## src/rtl/apb_xfer_sched.sv

```systemverilog
// Write/read command scheduler for the AXI-to-APB bridge: round-robin grant,
// APB SETUP/ACCESS sequencing with PREADY timeout, one response per command.
module apb_xfer_sched #(
  parameter int unsigned ID_NUM      = 4,
  parameter int unsigned ADDR_W      = 12,
  parameter int unsigned DATA_W      = 32,
  parameter int unsigned TIMEOUT_CYC = 16
) (
  input  logic                            ACLK_i,
  input  logic                            ARESET_i,
  input  logic                            wr_vld_i,
  output logic                            wr_rdy_o,
  input  logic [ID_NUM+ADDR_W+DATA_W-1:0] wr_payload_i,
  input  logic                            rd_vld_i,
  output logic                            rd_rdy_o,
  input  logic [ID_NUM+ADDR_W-1:0]        rd_payload_i,
  output logic                            bresp_vld_o,
  input  logic                            bresp_rdy_i,
  output logic [ID_NUM:0]                 bresp_o,
  output logic                            rresp_vld_o,
  input  logic                            rresp_rdy_i,
  output logic [ID_NUM+DATA_W:0]          rresp_o,
  output logic                            PSEL_o,
  output logic                            PENABLE_o,
  output logic                            PWRITE_o,
  output logic [ADDR_W-1:0]               PADDR_o,
  output logic [DATA_W-1:0]               PWDATA_o,
  input  logic [DATA_W-1:0]               PRDATA_i,
  input  logic                            PREADY_i,
  input  logic                            PSLVERR_i
);

  localparam int unsigned CNT_W = (TIMEOUT_CYC > 1) ? $clog2(TIMEOUT_CYC) : 1;
  localparam logic [CNT_W-1:0] CNT_LAST =
    CNT_W'((TIMEOUT_CYC > 0) ? TIMEOUT_CYC - 1 : 0);
  localparam logic [ADDR_W-1:0] WORD_MASK = ~ADDR_W'(3);

  typedef enum logic [1:0] {
    S_IDLE,
    S_SETUP,
    S_ACCESS,
    S_RESP
  } state_t;

  state_t              state_q, state_d;
  logic                ptr_wr_q;
  logic [CNT_W-1:0]    cnt_q;
  logic                lat_write_q;
  logic [ID_NUM-1:0]   lat_id_q;
  logic [ADDR_W-1:0]   lat_addr_q;
  logic [DATA_W-1:0]   lat_wdata_q;
  logic                rsp_slverr_q;
  logic [DATA_W-1:0]   rsp_rdata_q;

  logic                grant_wr, grant_rd;
  logic                timeout_hit;
  logic                resp_accept;
  logic                apb_active;

  logic [ID_NUM-1:0]   wr_id, rd_id;
  logic [ADDR_W-1:0]   wr_addr, rd_addr;
  logic [DATA_W-1:0]   wr_data;

  assign {wr_id, wr_addr, wr_data} = wr_payload_i;
  assign {rd_id, rd_addr}          = rd_payload_i;

  assign timeout_hit = (TIMEOUT_CYC != 0) && !PREADY_i && (cnt_q == CNT_LAST);
  assign resp_accept = lat_write_q ? bresp_rdy_i : rresp_rdy_i;

  // Grants are suppressed while reset is asserted so no pop escapes during reset.
  always_comb begin
    state_d  = state_q;
    grant_wr = 1'b0;
    grant_rd = 1'b0;
    case (state_q)
      S_IDLE: begin
        if (!ARESET_i) begin
          grant_wr = wr_vld_i && (ptr_wr_q || !rd_vld_i);
          grant_rd = rd_vld_i && !grant_wr;
          if (grant_wr || grant_rd) state_d = S_SETUP;
        end
      end
      S_SETUP:  state_d = S_ACCESS;
      S_ACCESS: if (PREADY_i || timeout_hit) state_d = S_RESP;
      S_RESP:   if (resp_accept) state_d = S_IDLE;
      default:  state_d = S_IDLE;
    endcase
  end

  always_ff @(posedge ACLK_i) begin
    if (ARESET_i) begin
      state_q      <= S_IDLE;
      ptr_wr_q     <= 1'b1;
      cnt_q        <= '0;
      lat_write_q  <= 1'b0;
      lat_id_q     <= '0;
      lat_addr_q   <= '0;
      lat_wdata_q  <= '0;
      rsp_slverr_q <= 1'b0;
      rsp_rdata_q  <= '0;
    end else begin
      state_q <= state_d;

      if (grant_wr || grant_rd) begin
        ptr_wr_q    <= grant_rd;
        lat_write_q <= grant_wr;
        if (grant_wr) begin
          lat_id_q    <= wr_id;
          lat_addr_q  <= wr_addr & WORD_MASK;
          lat_wdata_q <= wr_data;
        end else begin
          lat_id_q    <= rd_id;
          lat_addr_q  <= rd_addr & WORD_MASK;
          lat_wdata_q <= '0;
        end
      end

      if (state_q == S_ACCESS) begin
        cnt_q <= cnt_q + 1'b1;
        if (PREADY_i) begin
          rsp_slverr_q <= PSLVERR_i;
          rsp_rdata_q  <= lat_write_q ? '0 : PRDATA_i;
        end else if (timeout_hit) begin
          rsp_slverr_q <= 1'b1;
          rsp_rdata_q  <= '0;
        end
      end else begin
        cnt_q <= '0;
      end
    end
  end

  assign apb_active = (state_q == S_SETUP) || (state_q == S_ACCESS);

  assign wr_rdy_o  = grant_wr;
  assign rd_rdy_o  = grant_rd;

  assign PSEL_o    = apb_active;
  assign PENABLE_o = (state_q == S_ACCESS);
  assign PWRITE_o  = apb_active && lat_write_q;
  assign PADDR_o   = apb_active ? lat_addr_q  : '0;
  assign PWDATA_o  = apb_active ? lat_wdata_q : '0;

  assign bresp_vld_o = (state_q == S_RESP) &&  lat_write_q;
  assign rresp_vld_o = (state_q == S_RESP) && !lat_write_q;
  assign bresp_o     = bresp_vld_o ? {lat_id_q, rsp_slverr_q} : '0;
  assign rresp_o     = rresp_vld_o ? {lat_id_q, rsp_rdata_q, rsp_slverr_q} : '0;

endmodule

```

## config.mk

```make
export PLATFORM = asap7
export DESIGN_NAME = apb_xfer_sched
export DESIGN_NICKNAME = d
export VERILOG_FILES = /design/src/rtl/apb_xfer_sched.sv
export SDC_FILE = /design/constraint.sdc
export NUM_CORES = 1
export LEC_CHECK = 0
export BUFFER_PORTS_ARGS = -buffer_cell BUFx2_ASAP7_75t_R
export CAP_MARGIN = 0
export CORE_MARGIN = 1.2
export CORE_UTILIZATION = 45
export CORNER = TC
export CTS_BUF_LIST = BUFx16f_ASAP7_75t_R
export CTS_CLUSTER_SIZE = 20
export DETAILED_ROUTE_END_ITERATION = 10
export GPL_TIMING_DRIVEN = 0
export PLACE_DENSITY = 0.75
export SETUP_SLACK_MARGIN = 2.0
export SYNTH_ARGS = -nofsm -noshare
export SYNTH_HDL_FRONTEND = slang
export SYNTH_SLANG_ARGS = --single-unit
```

## constraint.sdc

```tcl
# times in ps, capacitances in fF
create_clock -name ACLK_i -period 290 [get_ports ACLK_i]
set_clock_uncertainty 20 [all_clocks]
set_input_delay 58 -clock ACLK_i [delete_from_list [all_inputs] [get_ports ACLK_i]]
set_output_delay 58 -clock ACLK_i [all_outputs]
set_load 2 [all_outputs]
```

==> reports/results.tsv, run 1 <==
metric	value	unit
FP Rows	43	
NumNets Final	854	
Max Cap Viol	0	
worst r2r src	state_q[0]$_SDFFE_PP0P_	
Syn Area/Cell	0.127	um^2
via count	5385	
worst hold start	PRDATA_i[1]	
Crit Path Category	reg2out	
Root Buffer	BUFx16f	
main combinational cell family by area after synthesis	simple AND/OR/NAND/NOR gates	
GRT Overall Usage	0.0974	
Worst EP required	212	ps
Slew Viols, Final	0	
XOR/XNOR Fraction of Synth Area	0.00493	
Simple-Gate Fraction of Synth Area	0.272	
register area share after synthesis	0.390	
crit path launch type	register	
failing checks	setup timing	
Crit Reg-Reg Endpoint	lat_wdata_q[21]$_SDFFE_PP0P_	
Routed Wire Length	1.73	mm
outcome	finished, violations left	
Hold Vio Cnt, Final	0	
Final WS setup	-31.3	ps
vias in the first global route	5172	
RSZ-0062 raised after global routing	true	
chip height	14.4	um
fmax	3110	MHz
DR vias/cell	6.40	
Antenna Cells	0	
die area	208	um^2
first-pass GRT wire length	2.61	mm
Synth Instances	513	
Port Buffers	190	
peak supply drop	5.87	mV
hold buffers post-CTS	0	
Antenna Nets Post-Route	0	
CTS Buffer Depth	2	
Least-Margin Pin Slew	66.0	ps
CP Max Fanout	5	
CORE AREA	139	um^2
worst-skew pair later-pin latency	49	ps
power per cell area	13900	nW/um^2
Hold Path Sink	rsp_rdata_q[1]$_SDFFE_PP0P_	
P_leak	105	nW
Worst setup EP type	output pin	
CTS H-Tree Depth	3	
post-synthesis adder-cell area fraction	0	
DR pass1 iterations	3	
complex-gate fraction of the synthesized area	0.231	
final worst-path cycle share	1.11	
HP Class	in2reg	
IO Pins	197	
Netlist cell types	31	
largest net degree at the start of global routing	18	
Starting DRT DRC Count	97	
area grow syn2layout	46.6	%
Num CTS Buffers	9	
post-synthesis cell area	65.1	um^2
Detail Placement HPWL	1.26	mm
die span in x	14.4	um
Initial Utilization	0.470	
clock-pin slew of the registers on the worst-case setup and hold paths	12	ps
WHS Path Cells	3	
slew margin rel.	0.794	
R2R cell count	10	
clk sinks	87	
proportion of layout cells with a drive suffix above 1	0.536	
routed len/inst	2.06	um
register bit count reported by yosys	87	
CTS tree	done	
Fin Setup TNS	-2588	ps
crit path DAT	243	ps
GRT overflow	0	
DRC	0	
pre-CTS setup slack	-23.6	ps
YS warnings	1	
FF-to-FF setup slack	-13	ps
GPL Wtd Cong	0.579	
Final Setup Violations	117	
Tmin final	321	ps
## layout make-up
| cell class | instances | area, um^2 |
|---|---|---|
| Buffer | 41 | 4.65 |
| Clock inverter | 6 | 0.394 |
| Multi-Input combinational cell | 329 | 35.6 |
| Tie cell | 2 | 0.0875 |
| Fill cell | 685 | 43.1 |
| Sequential cell | 87 | 25.4 |
| Clock buffer | 10 | 3.21 |
| Timing Repair Buffer | 226 | 21.2 |
| Tap cell | 86 | 2.51 |
| Inverter | 54 | 2.43 |
## worst max path at each step
stage	end	depth (start not counted)	slack [ps]	startpoint
3_5_place_dp	rresp_o[19]	6	-24	state_q[0]$_SDFFE_PP0P_
4_1_cts	PWDATA_o[26]	5	-31	state_q[1]$_SDFFE_PP0P_
6_report	PWDATA_o[26]	5	-31	state_q[1]$_SDFFE_PP0P_
2_1_floorplan	rresp_o[10]	5	15	state_q[1]$_SDFFE_PP0P_
3_3_place_gp	rresp_o[20]	6	-23	state_q[1]$_SDFFE_PP0P_
5_1_grt	PWDATA_o[26]	5	-39	state_q[1]$_SDFFE_PP0P_
## sequential cells by signal, summed over array words and instances, names as in the netlist
register,cells
lat_wdata_q,32
lat_write_q,1
lat_id_q,4
state_q,2
lat_addr_q,10
rsp_slverr_q,1
cnt_q,4
ptr_wr_q,1
rsp_rdata_q,32
## repair_timing
| item | CTS | global route |
|---|---|---|
| pin swaps | 10 | 10 |
| gates resized for setup | 154 | 64 |
| endpoints found under the setup margin | 87 | 106 |
| cloned | 5 | 3 |
| setup buffers | 18 | 12 |
## cells in the final DEF (no fill, tap or decap), drive strengths merged, types with 15 or more instances in the layout
master and count:
AOI21 33, INV 60, AND2 36, NAND2 40, OA21 15, BUF 277
AO22 32, DFFHQN 87, AO21 37, NOR2 88
## routing by layer
metal / vias up / track usage / routed length (um)
M1: 2131 / - / -
M6: 0 / 0 / 0
M7: - / 0 / 0
M5: 0 / 0.0429 / 97
M3: 381 / 0.180 / 783
M2: 2762 / 0.207 / 650
M4: 111 / 0.0494 / 200
## cells in the mapped netlist (all sizes together)
cell | count | share of area
AND2 | 35 | 0.056
AND3 | 7 | 0.0094
AND4 | 2 | 0.0031
AND5 | 1 | 0.0045
AO21 | 37 | 0.050
AO22 | 32 | 0.067
AO32 | 13 | 0.023
AOI21 | 33 | 0.059
AOI211 | 1 | 0.0027
BUF | 44 | 0.066
DFFHQN | 87 | 0.39
INV | 54 | 0.036
NAND2 | 40 | 0.055
NOR2 | 88 | 0.12
NOR3 | 1 | 0.0025
OA21 | 15 | 0.024
OA211 | 2 | 0.0036
OAI21 | 1 | 0.0018
OR2 | 13 | 0.017
OR3 | 3 | 0.0040
OR4 | 1 | 0.0016
TIELO | 1 | 0.00067
XNOR2 | 1 | 0.0025
XOR2 | 1 | 0.0025
## cell families after synthesis
logic type / Yosys count
buffers and inverters: 98
and+or+nand+nor: 191
DFF: 87
other: 1
xor gates and xnor gates: 2
AOI/OAI and AO/OA: 134
## per-stage QoR
stage | hold WS (ps) | total power [mW] | cells | cell area (um^2) | util
floorplan | 43.3 | 0.734 | 514 | 65.1 | -
global placement | 45.0 | 0.812 | 790 | 81.5 | 0.588
detailed placement | 46.2 | 0.816 | 790 | 81.5 | 0.588
CTS | 14.0 | 1.28 | 827 | 91.1 | 0.658
global route | 14.4 | 1.36 | 841 | 95.4 | 0.689
finish | 15.2 | 1.32 | 841 | 95.4 | 0.689
## where the power goes
part	switching (mW)	internal (mW)	total, mW
Sequential	0.0307	0.425	0.455
Combinational	0.237	0.237	0.474
Clock	0.150	0.242	0.392
## critical path, cell delays in order, from the launching register on
cell and delay [ps]:
DFFHQNx1 53, BUFx6f 23, XNOR2x2 49, BUFx3 33, NOR2x1 12, BUFx2 22
Power figures use the tool's default switching activity.
==> run 2, diff against run 1 <==
--- a/config.mk
+++ b/config.mk
@@ -7,14 +7,16 @@
 export LEC_CHECK = 0
 export BUFFER_PORTS_ARGS = -buffer_cell BUFx2_ASAP7_75t_R
 export CAP_MARGIN = 0
+export CELL_PAD_IN_SITES_DETAIL_PLACEMENT = 1
+export CELL_PAD_IN_SITES_GLOBAL_PLACEMENT = 1
 export CORE_MARGIN = 1.2
-export CORE_UTILIZATION = 45
+export CORE_UTILIZATION = 38
 export CORNER = TC
 export CTS_BUF_LIST = BUFx16f_ASAP7_75t_R
 export CTS_CLUSTER_SIZE = 20
 export DETAILED_ROUTE_END_ITERATION = 10
 export GPL_TIMING_DRIVEN = 0
-export PLACE_DENSITY = 0.75
+export PLACE_DENSITY_LB_ADDON = 0.1
 export SETUP_SLACK_MARGIN = 2.0
 export SYNTH_ARGS = -nofsm -noshare
 export SYNTH_HDL_FRONTEND = slang
==> reports/results.tsv, run 2 (synthesized netlist as in run 1, its figures left out) <==
metric	value	unit
outcome	finished, violations left	
failing checks	setup timing	
CP Max Fanout	8	
FF-to-FF setup slack	2	ps
crit path launch type	register	
Detail Placement HPWL	1.39	mm
Slew Viols, Final	0	
die area	240	um^2
slew margin rel.	0.758	
DRC	0	
Routed Wire Length	1.88	mm
Least-Margin Pin Slew	77.5	ps
Placed Cells	798	
CTS H-Tree Depth	3	
Max Cap Viol	0	
CTS Buffer Depth	2	
Flop pwr share	0.335	
Top Registers	lat_wdata_q: 32 flops, rsp_rdata_q: 32 flops, lat_addr_q: 10 flops	
Root Buffer	BUFx16f	
fin area	97.4	um^2
final worst-path cycle share	1.12	
NetSw	0.454	mW
Fin Setup TNS	-2522	ps
HP Class	in2reg	
GRT Overall Usage	0.0938	
clock-pin slew of the registers on the worst-case setup and hold paths	13	ps
GRT overflow	0	
GPL Wtd Cong	0.554	
Crit Path Category	reg2out	
area post-placement	81.7	um^2
NumNets Final	844	
Comb power frac	0.374	
Starting DRT DRC Count	84	
Worst EP required	212	ps
Hold Vio Cnt, Final	0	
Num CTS Buffers	9	
worst hold start	PRDATA_i[8]	
fill count	1195	
CTS tree	done	
slowest cell on the critical path	XNOR2x2	
commonest non-fill, non-tap cell in the layout	BUFx2	
RSZ-0062 raised after global routing	true	
Antenna Cells	0	
Final WS setup	-35.8	ps
chip height	15.5	um
CP bufs+invs	3	
IO Pins	197	
Worst setup EP type	output pin	
DR pass1 iterations	3	
area grow syn2layout	49.6	%
first-pass GRT wire length	2.89	mm
die span in x	15.5	um
worst r2r src	state_q[0]$_SDFFE_PP0P_	
fmax	3070	MHz
peak supply drop	4.27	mV
FP Rows	47	
routed len/inst	2.25	um
Initial Utilization	0.394	
vias in the first global route	5486	
Layout Cells excl Fill	839	
largest net degree at the start of global routing	18	
via count	5305	
power per cell area	14100	nW/um^2
crit path DAT	248	ps
Antenna Nets Post-Route	0	
CP peak stage delay	55	ps
most frequent cells in the layout	127 x BUFx2, 87 x DFFHQNx1, 80 x BUFx6f	
final core utilization	0.590	
crit-path most repeated cell	BUFx6f	
Hold Worst Slack	14.8	ps
DR vias/cell	6.32	
Internal	0.917	mW
family with the most delay on the worst path	buffers and inverters	
P_leak	109	nW
clock share of power	0.291	
Tmin final	326	ps
critical path startpoint	state_q[0]$_SDFFE_PP0P_	
proportion of layout cells with a drive suffix above 1	0.556	
Final Setup Violations	86	
worst-skew pair later-pin latency	48	ps
clk sinks	87	
CORE AREA	165	um^2
Port Buffers	190	
crit-path cells	BUFx6f -> XNOR2x2 -> BUFx6f -> NOR2x1 -> BUFx3	
Sw Share	0.331	
==> run 2: cell count changes in the layout (fill, tap and decap cells not counted), sizes merged <==
| cell | previous run | this run |
|---|---|---|
| AND2 | 36 | 35 |
| BUF | 277 | 268 |
==> run 2: final timing paths <==
path / to / depth (start not counted)
max: PWDATA_o[26] / 5
max reg2reg: lat_addr_q[6]$_SDFFE_PP0P_ / 9
min: rsp_rdata_q[8]$_SDFFE_PP0P_ / 3
min reg2reg: cnt_q[3]$_SDFF_PP0_ / 2
==> run 2: area by class of cell <==
class / count / area [um^2] / area share
Multi-Input combinational cell: 328 / 36.7 / 0.376
Sequential cell: 87 / 25.4 / 0.261
Clock buffer: 10 / 3.21 / 0.0329
Clock inverter: 6 / 0.423 / 0.00434
Buffer: 41 / 4.88 / 0.0502
Tie cell: 2 / 0.0875 / 0.000898
Inverter: 54 / 2.42 / 0.0249
Timing Repair Buffer: 217 / 21.6 / 0.222
Tap cell: 94 / 2.74 / 0.0281
==> run 2: what timing repair did <==
item | 4_1_cts | 5_1_grt
endpoints found under the setup margin | 87 | 111
pin swaps | 7 | 7
resized for setup | 153 | 107
hold buffers | 0 | 0
gates cloned | 8 | 2
setup buffers | 11 | 9
==> run 2: per-layer routing <==
metal / vias to the layer above / GRT usage / wire (um)
M6: 0 / 0 / 0
M3: 291 / 0.183 / 900
M5: 0 / 0.0387 / 99
M2: 2799 / 0.191 / 692
M4: 106 / 0.0462 / 191
M7: - / 0 / 0
M1: 2109 / - / -
==> run 2: power groups by stage <==
stage / registers (mW) / logic [mW] / clock network, mW
after floorplan: 0.458 / 0.276 / 0
after global placement: 0.460 / 0.357 / 0
after detailed placement: 0.461 / 0.360 / 0
after CTS: 0.453 / 0.451 / 0.401
after global routing: 0.461 / 0.535 / 0.413
final: 0.459 / 0.512 / 0.399
==> run 2: metrics by stage <==
step,power [mW],worst slack [ps]
floorplan,0.734,14.9
global placement,0.817,-27.9
detailed placement,0.821,-27.9
CTS,1.31,-37.2
global route,1.41,-44.1
finish,1.37,-35.8
==> run 2: worst min-delay path: cells and delay by family <==
kind | cells | cell delay, ps
compound gates | 1 | 10
buf+inv | 1 | 15
simple gates | 1 | 12
==> run 3, diff against run 2 <==
--- a/config.mk
+++ b/config.mk
@@ -10,7 +10,7 @@
 export CELL_PAD_IN_SITES_DETAIL_PLACEMENT = 1
 export CELL_PAD_IN_SITES_GLOBAL_PLACEMENT = 1
 export CORE_MARGIN = 1.2
-export CORE_UTILIZATION = 38
+export CORE_UTILIZATION = 34
 export CORNER = TC
 export CTS_BUF_LIST = BUFx16f_ASAP7_75t_R
 export CTS_CLUSTER_SIZE = 20
==> constraint.sdc (replaced) <==
# times in ps, capacitances in fF
create_clock -name ACLK_i -period 264 [get_ports ACLK_i]
set_clock_uncertainty 20 [all_clocks]
set_input_delay 52.8 -clock ACLK_i [delete_from_list [all_inputs] [get_ports ACLK_i]]
set_output_delay 52.8 -clock ACLK_i [all_outputs]
set_load 2 [all_outputs]
==> reports/results.tsv, run 3 (synthesized netlist as in run 1, its figures left out) <==
metric	value	unit
Slew Viols, Final	0	
fmax	3130	MHz
Root Buffer	BUFx16f	
Antenna Cells	0	
HP Class	in2reg	
Max Cap Viol	0	
CTS tree	done	
Layout Cells excl Fill	864	
IO Pins	197	
Detail Placement HPWL	1.38	mm
slew margin rel.	0.794	
largest net degree at the start of global routing	16	
routed len/inst	2.24	um
Sw Share	0.329	
clk sinks	87	
area grow syn2layout	54.4	%
Internal	1.03	mW
Least-Margin Pin Slew	65.9	ps
GRT overflow	0	
Final Setup Violations	139	
Final WS setup	-55.6	ps
NumNets Final	863	
Port Buffers	190	
pre-CTS setup slack	-34.4	ps
failing checks	setup timing	
Top Registers	lat_wdata_q: 32 flops, rsp_rdata_q: 32 flops, lat_addr_q: 10 flops	
Most Crowded Layer GR	M2	
die span in x	16.2	um
Hold Worst Slack	9.34	ps
Routed Wire Length	1.94	mm
DR pass1 iterations	4	
crit path launch type	register	
peak supply drop	4.39	mV
chip height	16.2	um
FP Rows	50	
Initial Utilization	0.350	
commonest non-fill, non-tap cell in the layout	BUFx2	
CORE AREA	186	um^2
Antenna Nets Post-Route	0	
power per cell area	15300	nW/um^2
proportion of layout cells with a drive suffix above 1	0.589	
vias in the first global route	5410	
fin area	101	um^2
area post-placement	82.0	um^2
Starting DRT DRC Count	39	
RSZ-0062 raised after global routing	true	
CP Max Fanout	10	
Flop pwr share	0.326	
Crit Path Category	reg2out	
GPL Wtd Cong	0.542	
Hold Vio Cnt, Final	0	
die area	264	um^2
Placed Cells	804	
Num CTS Buffers	9	
final worst-path cycle share	1.21	
DRC	0	
crit path DAT	247	ps
Tmin final	320	ps
M4 Resource Use GR	0.0445	
worst-skew pair later-pin latency	49	ps
DR vias/cell	6.27	
Comb power frac	0.399	
fill count	1304	
via count	5421	
CTS Buffer Depth	2	
clock-pin slew of the registers on the worst-case setup and hold paths	13	ps
P_leak	116	nW
CTS H-Tree Depth	3	
GRT Overall Usage	0.0842	
Fin Setup TNS	-5008	ps
outcome	finished, violations left	
hold buffers post-CTS	0	
Worst EP required	191	ps
most frequent cells in the layout	119 x BUFx2, 87 x BUFx6f, 87 x DFFHQNx1	
M2 Track Usage GR	0.179	
Worst setup EP type	output pin	
NetSw	0.505	mW
GR Layer Usage M3	0.158	
clock share of power	0.275	
first-pass GRT wire length	2.82	mm
-- run 3: changes by cell type in the layout (fill, tap and decap cells not counted), moves of 3 or more --
cell,previous run,this run
BUFx3,38,56
NOR2x1,31,41
BUFx4f,7,4
AO22x1,21,1
NOR2x2,57,47
BUFx2,127,119
BUFx12f,5,11
AO22x2,11,31
BUFx6f,80,87
-- run 3: power by group through the flow --
stage | registers, mW | logic [mW] | clock network (mW)
CTS | 0.499 | 0.525 | 0.426
global placement | 0.506 | 0.394 | 0
floorplan | 0.503 | 0.304 | 0
global route | 0.504 | 0.639 | 0.438
finish | 0.501 | 0.614 | 0.422
detailed placement | 0.506 | 0.397 | 0
-- run 3: final cells by class --
cell class,count,area [um^2],share of cell area
tap,100,2.92,0.0290
clock buffer,9,2.89,0.0287
clock inverter,7,0.598,0.00595
buffer,42,6.04,0.0601
multi-input combinational,328,36.6,0.364
inverter,54,2.43,0.0242
timing repair buffer,235,23.6,0.235
sequential,87,25.4,0.252
tie,2,0.0875,0.000870
-- run 3: layer usage --
layer	up-vias	wire, um
M2	2889	763
M5	0	102
M7	-	0
M3	288	876
M1	2147	-
M4	97	193
M6	0	0
-- run 3: final timing paths --
path	endpoint	start	slack, ps	cells past startpoint
min reg2reg	cnt_q[3]$_SDFF_PP0_	cnt_q[3]$_SDFF_PP0_	47	2
max	PWDATA_o[16]	state_q[1]$_SDFFE_PP0P_	-56	5
max reg2reg	lat_wdata_q[22]$_SDFFE_PP0P_	state_q[0]$_SDFFE_PP0P_	-23	9
min	rsp_rdata_q[13]$_SDFFE_PP0P_	PRDATA_i[13]	9	3
-- run 3: worst max-delay path, cell delays in order, from the launching register on --
cell and delay [ps]:
DFFHQNx1 53, BUFx6f 24, XNOR2x2 51, BUFx6f 32, NOR2x1 15, BUFx3 21
-- run 3: repair_timing --
action	in CTS	in global routing
gates resized for setup	201	115
cloned	8	7
setup endpoints to repair	95	169
setup buffers	15	19
pin swaps	26	42
-- run 3: per-stage QoR --
step / utilization / power [mW]
3_5_place_dp: 0.441 / 0.903
4_1_cts: 0.504 / 1.45
2_1_floorplan: - / 0.807
5_1_grt: 0.541 / 1.58
3_3_place_gp: 0.441 / 0.899
6_report: 0.541 / 1.54
